File: src/rtl/sevenseg_scan_ctrl.sv
// Time-multiplexed N-digit seven-segment scanner with dead time, PWM dimming,
// leading-zero suppression, hex decode and frame-synchronous data update.
module sevenseg_scan_ctrl #(
  parameter int DIGITS         = 4,
  parameter int CLK_DIV        = 25000,
  parameter int DEAD           = 1,
  parameter int BRIGHT_W       = 3,
  parameter bit SEG_ACTIVE_LOW = 1'b1,
  parameter bit EN_ACTIVE_LOW  = 1'b1
) (
  input  logic                       FPGA_CLK,
  input  logic                       FPGA_RST_N,
  input  logic [4*DIGITS-1:0]        data,
  input  logic [DIGITS-1:0]          dp_in,
  input  logic [DIGITS-1:0]          blank,
  input  logic                       load,
  input  logic                       lz_blank,
  input  logic [BRIGHT_W-1:0]        bright,
  output logic [6:0]                 seg,
  output logic                       dt,
  output logic [DIGITS-1:0]          en_seg,
  output logic [$clog2(DIGITS)-1:0]  digit_idx,
  output logic                       frame_tick
);

  localparam int CW = $clog2(CLK_DIV);
  localparam int IW = $clog2(DIGITS);

  logic [CW-1:0]       cnt_q, cnt_d;
  logic [BRIGHT_W-1:0] pwm_q, pwm_d;
  logic [IW-1:0]       idx_q, idx_d;
  logic                ft_q, ft_d;

  logic [4*DIGITS-1:0] stg_data_q, stg_data_d;
  logic [DIGITS-1:0]   stg_dp_q, stg_dp_d;
  logic [DIGITS-1:0]   stg_blk_q, stg_blk_d;
  logic [4*DIGITS-1:0] shd_data_q, shd_data_d;
  logic [DIGITS-1:0]   shd_dp_q, shd_dp_d;
  logic [DIGITS-1:0]   shd_blk_q, shd_blk_d;

  logic [6:0]          seg_q, seg_d;
  logic                dt_q, dt_d;
  logic [DIGITS-1:0]   en_q, en_d;

  logic                slot_end, frame_end;
  logic [3:0]          nib;
  logic                dp_cur, blk_cur, zero_hi, sup, lit;
  logic [6:0]          seg_raw;
  logic [DIGITS-1:0]   en_raw;

  function automatic logic [6:0] hex7(input logic [3:0] n);
    logic [6:0] s;
    unique case (n)
      4'h0: s = 7'h3F;
      4'h1: s = 7'h06;
      4'h2: s = 7'h5B;
      4'h3: s = 7'h4F;
      4'h4: s = 7'h66;
      4'h5: s = 7'h6D;
      4'h6: s = 7'h7D;
      4'h7: s = 7'h07;
      4'h8: s = 7'h7F;
      4'h9: s = 7'h6F;
      4'hA: s = 7'h77;
      4'hB: s = 7'h7C;
      4'hC: s = 7'h39;
      4'hD: s = 7'h5E;
      4'hE: s = 7'h79;
      4'hF: s = 7'h71;
    endcase
    return s;
  endfunction

  always_comb begin
    slot_end  = (cnt_q == CW'(CLK_DIV - 1));
    frame_end = slot_end && (idx_q == IW'(DIGITS - 1));
    cnt_d     = slot_end ? '0 : cnt_q + 1'b1;
    idx_d     = idx_q;
    if (slot_end) idx_d = frame_end ? '0 : idx_q + 1'b1;
    ft_d      = frame_end;
    pwm_d     = pwm_q + 1'b1;

    stg_data_d = stg_data_q;
    stg_dp_d   = stg_dp_q;
    stg_blk_d  = stg_blk_q;
    if (load) begin
      stg_data_d = data;
      stg_dp_d   = dp_in;
      stg_blk_d  = blank;
    end

    // a load coinciding with the boundary bypasses staging
    shd_data_d = shd_data_q;
    shd_dp_d   = shd_dp_q;
    shd_blk_d  = shd_blk_q;
    if (frame_end) begin
      shd_data_d = load ? data  : stg_data_q;
      shd_dp_d   = load ? dp_in : stg_dp_q;
      shd_blk_d  = load ? blank : stg_blk_q;
    end
  end

  always_comb begin
    nib     = '0;
    dp_cur  = 1'b0;
    blk_cur = 1'b0;
    zero_hi = 1'b1;
    sup     = 1'b0;
    // zero_hi covers nibbles i..DIGITS-1 when digit i is selected
    for (int i = DIGITS - 1; i >= 0; i--) begin
      if (shd_data_q[4*i +: 4] != 4'h0) zero_hi = 1'b0;
      if (idx_q == IW'(i)) begin
        nib     = shd_data_q[4*i +: 4];
        dp_cur  = shd_dp_q[i];
        blk_cur = shd_blk_q[i];
        sup     = lz_blank && zero_hi && (i != 0);
      end
    end

    seg_raw = hex7(nib);
    if (blk_cur || sup) seg_raw = '0;
    lit    = (cnt_q >= CW'(DEAD)) && (pwm_q <= bright) && !blk_cur;
    en_raw = lit ? (DIGITS'(1) << idx_q) : '0;

    seg_d = SEG_ACTIVE_LOW ? ~seg_raw : seg_raw;
    dt_d  = SEG_ACTIVE_LOW ^ (dp_cur & ~blk_cur);
    en_d  = EN_ACTIVE_LOW ? ~en_raw : en_raw;
  end

  always_ff @(posedge FPGA_CLK or negedge FPGA_RST_N) begin
    if (!FPGA_RST_N) begin
      cnt_q      <= '0;
      pwm_q      <= '0;
      idx_q      <= '0;
      ft_q       <= 1'b0;
      stg_data_q <= '0;
      stg_dp_q   <= '0;
      stg_blk_q  <= '0;
      shd_data_q <= '0;
      shd_dp_q   <= '0;
      shd_blk_q  <= '0;
      seg_q      <= {7{SEG_ACTIVE_LOW}};
      dt_q       <= SEG_ACTIVE_LOW;
      en_q       <= {DIGITS{EN_ACTIVE_LOW}};
    end else begin
      cnt_q      <= cnt_d;
      pwm_q      <= pwm_d;
      idx_q      <= idx_d;
      ft_q       <= ft_d;
      stg_data_q <= stg_data_d;
      stg_dp_q   <= stg_dp_d;
      stg_blk_q  <= stg_blk_d;
      shd_data_q <= shd_data_d;
      shd_dp_q   <= shd_dp_d;
      shd_blk_q  <= shd_blk_d;
      seg_q      <= seg_d;
      dt_q       <= dt_d;
      en_q       <= en_d;
    end
  end

  assign seg        = seg_q;
  assign dt         = dt_q;
  assign en_seg     = en_q;
  assign digit_idx  = idx_q;
  assign frame_tick = ft_q;

endmodule

File: config.mk
export PLATFORM = asap7
export DESIGN_NAME = sevenseg_scan_ctrl
export DESIGN_NICKNAME = d
export VERILOG_FILES = /design/src/rtl/sevenseg_scan_ctrl.sv
export SDC_FILE = /design/constraint.sdc
export NUM_CORES = 1
export LEC_CHECK = 0
export BUFFER_PORTS_ARGS = -buffer_cell BUFx2_ASAP7_75t_R
export CAP_MARGIN = 25
export CORE_MARGIN = 0.75
export CORE_UTILIZATION = 45
export CORNER = BC
export CTS_CLUSTER_SIZE = 20
export DETAILED_ROUTE_END_ITERATION = 6
export PLACE_DENSITY = 0.66
export SLEW_MARGIN = 5
export SYNTH_ARGS = -nofsm -noshare
export SYNTH_HDL_FRONTEND = slang
export SYNTH_SLANG_ARGS = --single-unit
File: constraint.sdc
# times in ps, capacitances in fF
create_clock -name FPGA_CLK -period 531 [get_ports FPGA_CLK]
set_input_delay 106.2 -clock FPGA_CLK [delete_from_list [all_inputs] [get_ports FPGA_CLK]]
set_output_delay 106.2 -clock FPGA_CLK [all_outputs]
set_load 10 [all_outputs]
==> results of run 1 <==
[worst max-delay path: cells and delay by family, from the launching register on]
kind                   cells  cell delay, ps
buffers and inverters      2              73
DFF                        1             110
[flip-flops by register name, summed over array words and instances, names as in the netlist, 2 cells and up]
| register | count |
|---|---|
| seg | 7 |
| pwm_q | 3 |
| shd_dp_q | 4 |
| stg_blk_q | 4 |
| shd_data_q | 16 |
| digit_idx | 2 |
| cnt_q | 15 |
| stg_dp_q | 4 |
| en_seg | 4 |
| shd_blk_q | 4 |
| stg_data_q | 16 |
[path summary, 6_finish.rpt]
path / start / end / slack (ps) / depth (start not counted)
min: pwm_q[0] / pwm_q[0] / 38 / 0
max reg2reg: digit_idx[1] / seg[2] / 253 / 5
min reg2reg: pwm_q[0] / pwm_q[0] / 38 / 0
min in group asynchronous: FPGA_RST_N / shd_data_q[6] / 101 / 1
max: digit_idx[1] / digit_idx[1] / 187 / 2
max in group asynchronous: FPGA_RST_N / shd_data_q[9] / 331 / 2
[per-layer routing]
metal | up-vias | track usage | routed length, um
M1 | 1352 | - | -
M2 | 1965 | 0.1735 | 383
M3 | 155 | 0.1301 | 420
M4 | 35 | 0.02515 | 66
M5 | 0 | 0.02730 | 26
M6 | 0 | 0 | 0
M7 | - | 0 | 0
[cell usage after synthesis (all sizes together)]
master	number	area, sq um
MAJ	3	0.3937
OR4	3	0.3062
XNOR2	2	0.3208
OAI21	8	0.9331
NAND2	60	5.249
DFFASRHQN	81	30.71
NOR2	7	0.6124
AO22	1	0.1312
BUF	14	1.050
AND5	1	0.1166
OR3	10	0.9914
AOI211	3	0.5249
AOI221	1	0.2041
INV	28	1.239
AND3	4	0.3499
AND4	6	0.6269
AND2	13	1.137
OA22	1	0.1458
OR5	6	0.6998
XOR2	9	1.458
OA21	46	4.695
TIEHI	1	0.04374
AO21	6	0.5249
NAND3	3	0.4811
AO221	4	0.5832
AOI22	1	0.1458
OA211	12	1.400
AO211	6	1.400
OR2	6	0.5540
AO31	1	0.2333
[layout make-up]
type / count / area, sq um / area share
sequential: 81 / 30.71 / 0.4534
multi-input combinational: 223 / 24.22 / 0.3576
timing repair buffer: 48 / 3.543 / 0.05231
tie: 81 / 3.543 / 0.05231
tap: 82 / 2.391 / 0.03531
clock buffer: 14 / 1.910 / 0.02820
inverter: 28 / 1.239 / 0.01830
clock inverter: 2 / 0.1750 / 0.002583
[metrics by stage]
stage | instances | hold WS (ps)
detailed placement | 543 | 40.08
global route | 559 | 39.22
floorplan | 427 | 37.13
global placement | 543 | 39.00
finish | 559 | 37.80
CTS | 559 | 38.38
[kinds of logic after synthesis]
logic type      after synthesis
simple gates                119
compound gates               90
flops                        81
buf+inv                      42
xor+xnor                     11
fa+ha+maj                     3
other cells                   1
[power groups by stage]
| stage | sequential, uW | clock, uW | combinational [uW] |
|---|---|---|---|
| 2_1_floorplan | 166 | 0 | 20.1 |
| 3_3_place_gp | 167 | 0 | 30.8 |
| 3_5_place_dp | 167 | 0 | 31.2 |
| 4_1_cts | 162 | 177 | 31.2 |
| 5_1_grt | 162 | 183 | 33.2 |
| 6_report | 162 | 174 | 31.1 |
==> impl_metrics.json, run 1 <==
{
  "status": "finished, final reports clean",
  "vias": 3507,
  "worstPathArrival_ps": 237,
  "grt_pass1_vias": 3289,
  "syn_avg_cell_area_sq_um": 0.1650,
  "ys_seq_elements": 81,
  "power.switching_uw": 102.0,
  "drtAntennaViolNets": 0,
  "wire_per_inst_um": 1.603,
  "ys_types": 37,
  "routabilityCongestion": 0.5345,
  "coreArea_sq_um": 124.3,
  "chipHeight_um": 12.78,
  "required_ps": 425,
  "maxSlewViolCount": 0,
  "ir_drop_v": 0.003324,
  "syn-cell-area_sq_um": 57.26,
  "firstDrtPassIters": 3,
  "place_area_sq_um": 65.64,
  "ys.warnings.count": 1,
  "io_pins": 46,
  "synth_compound_area_frac": 0.1907,
  "leakage_uw": 0.03301,
  "first_iter_violations": 104,
  "place_ws_ps": 232.8,
  "grt.overflow.total": 0,
  "path_clk_slew_ps": 19,
  "remaining_drc_errors": 0,
  "min_path_type": "flip-flop to flip-flop",
  "synth_comb_area_leader": "simple AND/OR/NAND/NOR gates",
  "total_power_uw": 367.2,
  "h-tree-depth": 3,
  "fp.dieW_um": 12.78,
  "swShare": 0.2778,
  "nets": 503,
  "initial_core_util": 0.4605,
  "cts-root-buf": "BUFx4",
  "slowest_stage": "DFFASRHQNx1",
  "finalSetupViolCount": 0,
  "synthAdderAreaFrac": 0.006875,
  "skew_ps": 2.785,
  "numCtsBuffers": 9,
  "cts_setup_buffers": 0,
  "grt_pass1_wl_um": 1506,
  "num_antenna_cells": 0,
  "setup_tns_ps": 0,
  "holdBufCountCts": 0,
  "rsz0062_at_grt": "false",
  "grt.total_usage": 0.07148,
  "critical_path.cell_chain": "INVx2, BUFx2",
  "synthCells": 347,
  "floorplan.die_area_sq_um": 163.3,
  "final.setup.worst_slack_ps": 187.5,
  "tightest_slew_ps": 209.1,
  "fin_crit_sh": 0.6470,
  "critical_path_class": "flip-flop to output pin",
  "via_per_inst": 6.274,
  "final_cell_mix": "DFFASRHQNx1, TIEHIx1, NAND2x1",
  "synth-xor-area-share": 0.03107,
  "cap_viol_max_count": 0,
  "power_frac_comb": 0.085,
  "power_density_nw_per_um2": 5422,
  "drt-total-wl_um": 896,
  "slew_headroom": 0.3465,
  "clock-sinks": 81,
  "crit_fanout": 28,
  "ctsResizeCount": 0,
  "insertion_delay_ps": 48,
  "utilization": 0.5447,
  "grt_max_degree": 58,
  "p_int_uw": 265.2,
  "max_freq_mhz": 2911,
  "fin_crit_ps": 343.5,
  "post-dp-hpwl_um": 634.6,
  "rows": 41,
  "pwr-share-seq": 0.442,
  "yosysSeqAreaShare": 0.5363,
  "cts_tree": "built",
  "slowest_delay_ps": 110,
  "syn2layout_area_growth_pct": 18.28,
  "endpoint_kind": "output pin",
  "clkPwrFrac": 0.473,
  "final_area_sq_um": 67.72,
  "layout-drive-gt1-share": 0.3522,
  "yosys.area_share.simple": 0.1943,
  "hold_viol": 0,
  "cp-start-kind": "flip-flop",
  "port_buffers": 45,
  "cts_buffer_depth": 2,
  "fill_cells": 657
}
Note: power is estimated with default switching activity, not from simulation.
==> inputs of run 2 (changes only) <==
- clock period: 531 -> 340 ps (I/O delays scaled with it)
==> impl_metrics.json, run 2 (synthesis results as in run 1) <==
{
  "insertion_delay_ps": 47,
  "ctsResizeCount": 0,
  "via_per_inst": 6.224,
  "final.setup.worst_slack_ps": 82.47,
  "firstDrtPassIters": 3,
  "status": "finished, final reports clean",
  "critical_path.cell_chain": "INVx2, BUFx2",
  "endpoint_kind": "output pin",
  "power.switching_uw": 151.4,
  "nets": 506,
  "fill_cells": 685,
  "clock-sinks": 81,
  "clkPwrFrac": 0.441,
  "drtAntennaViolNets": 0,
  "numCtsBuffers": 9,
  "cap_viol_max_count": 0,
  "fp.dieW_um": 12.78,
  "hold_viol": 0,
  "cp_num_buf_inv": 2,
  "pwr-share-seq": 0.467,
  "routabilityCongestion": 0.5319,
  "p_int_uw": 390.9,
  "port_buffers": 45,
  "cts-root-buf": "BUFx4",
  "grt_pass1_wl_um": 1495,
  "finalSetupViolCount": 0,
  "coreArea_sq_um": 124.3,
  "power_frac_comb": 0.092,
  "routedLengthm2_um": 386,
  "dr_wl_m4_um": 55,
  "rows": 41,
  "maxSlewViolCount": 0,
  "cts_buffer_depth": 2,
  "setup_tns_ps": 0,
  "grt_max_degree": 50,
  "fin_crit_sh": 0.7574,
  "top_regs": "shd_data_q x16, stg_data_q x16, cnt_q x15",
  "power_density_nw_per_um2": 7996,
  "place_ws_ps": 102.7,
  "vias": 3498,
  "holdBufCountCts": 0,
  "floorplan.die_area_sq_um": 163.3,
  "layout-drive-gt1-share": 0.3563,
  "slowest_delay_ps": 75,
  "grt_pass1_vias": 3287,
  "skew_ps": 3.084,
  "slew_headroom": 0.6215,
  "min_path_type": "primary input to async pin",
  "drt-total-wl_um": 874,
  "critical_path_class": "flip-flop to output pin",
  "initial_core_util": 0.4605,
  "slowest_stage": "DFFASRHQNx1",
  "cp-start-kind": "flip-flop",
  "fin_crit_ps": 257.5,
  "required_ps": 272,
  "max_freq_mhz": 3883,
  "cts_setup_buffers": 0,
  "ir_drop_v": 0.003024,
  "h-tree-depth": 3,
  "leakage_uw": 0.03330,
  "grt.overflow.total": 0,
  "post-dp-hpwl_um": 629.7,
  "swShare": 0.2792,
  "grt.total_usage": 0.06928,
  "final_cell_mix": "DFFASRHQNx1, TIEHIx1, NAND2x1",
  "rsz0062_at_grt": "false",
  "cts_tree": "built",
  "worstPathArrival_ps": 190,
  "io_pins": 46,
  "cp_top_family": "flip-flops",
  "wl_m3_um": 402,
  "remaining_drc_errors": 0,
  "num_antenna_cells": 0,
  "wire_per_inst_um": 1.555,
  "crit_fanout": 13,
  "syn2layout_area_growth_pct": 18.46,
  "tightest_slew_ps": 121.1,
  "first_iter_violations": 126,
  "chipHeight_um": 12.78,
  "path_clk_slew_ps": 17
}
-- run 2: area by class of cell --
class,instances,area (sq um),share of cell area
clock buffers,15,1.720,0.02537
flip-flops and latches,81,30.71,0.4527
multi-input cells,223,24.22,0.3571
repair buffers,51,3.922,0.05782
well taps,82,2.391,0.03525
inverters,28,1.239,0.01827
tie cells,81,3.543,0.05224
clock inverters,1,0.08748,0.001290
-- run 2: final timing paths --
check	endpoint	cells past startpoint	start	slack, ps
setup / recovery	digit_idx[1]	2	digit_idx[1]	82
hold / removal	stg_data_q[6]	1	FPGA_RST_N	19
setup reg to reg	shd_data_q[6]	5	digit_idx[1]	94
hold reg to reg	pwm_q[0]	0	pwm_q[0]	38
max in group asynchronous	dt	2	FPGA_RST_N	250
min in group FPGA_CLK	stg_data_q[7]	2	data[7]	34
-- run 2: per-stage QoR --
stage | cell area (sq um) | total power, uW | hold WS [ps] | utilization | cells
2_1_floorplan | 60.75 | 291.2 | 37.13 | - | 427
3_3_place_gp | 66.02 | 309.2 | 38.85 | 0.5310 | 546
3_5_place_dp | 66.02 | 309.7 | 40.04 | 0.5310 | 546
4_1_cts | 67.83 | 546.0 | 17.81 | 0.5455 | 562
5_1_grt | 67.83 | 559.7 | 16.60 | 0.5455 | 562
6_report | 67.83 | 542.4 | 18.65 | 0.5455 | 562
-- run 2: per-layer routing --
layer | part of all wire | GRT usage | vias to the layer above
M1 | - | - | 1358
M2 | 0.44 | 0.1748 | 1970
M3 | 0.46 | 0.1254 | 139
M4 | 0.063 | 0.01661 | 31
M5 | 0.034 | 0.02807 | 0
M6 | 0 | 0 | 0
M7 | 0 | 0 | -
-- run 2: worst reg2reg max path, delay by kind of cell, from the launching register on --
family	cells	stage delay (ps)
buffers and inverters	2	62
AND/OR/NAND/NOR	2	79
flip-flops	1	75
AO/OA/AOI/OAI	1	18
-- run 2: power groups by stage --
stage                     sequential [uW]  clock (uW)  combinational, uW
after floorplan                       260           0               31.4
after global placement                260           0               49.1
after detailed placement              260           0               49.4
after CTS                             253         243               49.5
after global routing                  253         253               52.9
final                                 253         239               49.7
==> inputs of run 3 (changes only) <==
- clock period: 340 -> 255 ps (I/O delays scaled with it)
==> impl_metrics.json, run 3 (synthesis results as in run 1) <==
{
  "grt.overflow.total": 0,
  "num_antenna_cells": 0,
  "cts-root-buf": "BUFx4",
  "path_clk_slew_ps": 19,
  "chipHeight_um": 12.78,
  "endpoint_kind": "flip-flop",
  "required_ps": 289,
  "slowest_delay_ps": 57,
  "max_freq_mhz": 4258,
  "firstDrtPassIters": 4,
  "h-tree-depth": 3,
  "slew_headroom": 0.6313,
  "layout-drive-gt1-share": 0.3655,
  "hold_viol": 0,
  "critical_path_class": "flip-flop to flip-flop",
  "routabilityCongestion": 0.5535,
  "via_per_inst": 6.227,
  "top_regs": "shd_data_q x16, stg_data_q x16, cnt_q x15",
  "io_pins": 46,
  "cap_viol_max_count": 0,
  "insertion_delay_ps": 48,
  "maxSlewViolCount": 0,
  "drt-total-wl_um": 904,
  "tightest_slew_ps": 118.0,
  "clock-sinks": 81,
  "cts_buffer_depth": 2,
  "ir_drop_v": 0.005935,
  "grt_pass1_vias": 3447,
  "grt_pass1_wl_um": 1549,
  "floorplan.die_area_sq_um": 163.3,
  "cts_tree": "built",
  "status": "finished, final reports clean",
  "port_buffers": 45,
  "wire_per_inst_um": 1.589,
  "cp-start-kind": "flip-flop",
  "leakage_uw": 0.03464,
  "cts_setup_buffers": 0,
  "startpoint": "cnt_q[1]",
  "final_cell_mix": "DFFASRHQNx1, TIEHIx1, NAND2x1",
  "setup_tns_ps": 0,
  "hold_start": "dp_in[3]",
  "fill_cells": 627,
  "skew_ps": 3.006,
  "rsz0062_at_grt": "false",
  "power_density_nw_per_um2": 10860,
  "fin_crit_ps": 234.8,
  "place_ws_ps": 28.71,
  "crit_fanout": 24,
  "remaining_drc_errors": 0,
  "total_power_uw": 745.5,
  "grt_max_degree": 45,
  "initial_core_util": 0.4605,
  "nets": 513,
  "critical_path.cell_chain": "OR3x4, OR5x1, BUFx6f, NAND2x1, OA21x2",
  "final.setup.worst_slack_ps": 20.17,
  "numCtsBuffers": 9,
  "fp.dieW_um": 12.78,
  "first_iter_violations": 143,
  "holdBufCountCts": 0,
  "fin_crit_sh": 0.9209,
  "min_path_type": "primary input to flip-flop",
  "post-dp-hpwl_um": 669.4,
  "finalSetupViolCount": 0,
  "drtAntennaViolNets": 0,
  "timing.rr.start": "cnt_q[1]",
  "ctsResizeCount": 0,
  "slowest_stage": "DFFASRHQNx1",
  "syn2layout_area_growth_pct": 19.94,
  "rows": 41,
  "vias": 3543,
  "worstPathArrival_ps": 269,
  "grt.total_usage": 0.07234,
  "coreArea_sq_um": 124.3
}
run 3: cell types whose count changed in the layout (fill, tap and decap cells not counted):
cell	before	now
BUFx12	1	3
BUFx2	48	46
BUFx3	4	9
BUFx6f	2	4
BUFx8	2	0
INVx3	0	2
run 3: where the power goes:
part	switching, uW	leakage (uW)	total (uW)	internal (uW)
clock	166	0.00158	341	175
sequential	5.66	0.00889	337	332
combinational	40.5	0.0242	67.5	27.0
total	212	0.0346	745	533
run 3: final cells by class:
type / instances / area [sq um] / share of cell area
tap: 82 / 2.391 / 0.03482
clock buffer: 13 / 1.691 / 0.02463
timing repair buffer: 58 / 4.651 / 0.06773
clock inverter: 3 / 0.2333 / 0.003397
inverter: 28 / 1.239 / 0.01805
sequential: 81 / 30.71 / 0.4471
tie: 81 / 3.543 / 0.05159
multi-input combinational: 223 / 24.22 / 0.3527
run 3: metal layers:
layer | wire length [um] | track usage | share of wire | vias to the layer above
M1 | - | - | - | 1373
M3 | 434 | 0.1357 | 0.48 | 146
M4 | 62 | 0.02344 | 0.069 | 35
M7 | 0 | 0 | 0 | -
M5 | 23 | 0.02118 | 0.025 | 0
M6 | 0 | 0 | 0 | 0
M2 | 384 | 0.1784 | 0.42 | 1989
run 3: per-stage QoR:
stage	hold slack [ps]	instances	instance area, sq um	utilization
floorplan	25.21	427	60.75	-
global placement	38.72	553	66.75	0.5368
detailed placement	39.29	553	66.75	0.5368
CTS	15.51	569	68.67	0.5523
global route	13.37	569	68.67	0.5523
finish	16.09	569	68.67	0.5523
run 3: path summary, 6_finish.rpt:
check                                  to  slack [ps]  cells after the start
max                         shd_data_q[6]          20                      5
min                           stg_dp_q[3]          16                      2
max reg2reg                 shd_data_q[6]          20                      5
min reg2reg                      pwm_q[0]          38                      0
max in group asynchronous  shd_data_q[10]         162                      2
min in group asynchronous  shd_data_q[13]          24                      1
run 3: worst max-delay path, delay by kind of cell (launching register included):
| family | cells | cell delay (ps) |
|---|---|---|
| simple gates | 3 | 110 |
| compound gates | 1 | 17 |
| flops | 1 | 57 |
| buf+inv | 1 | 29 |
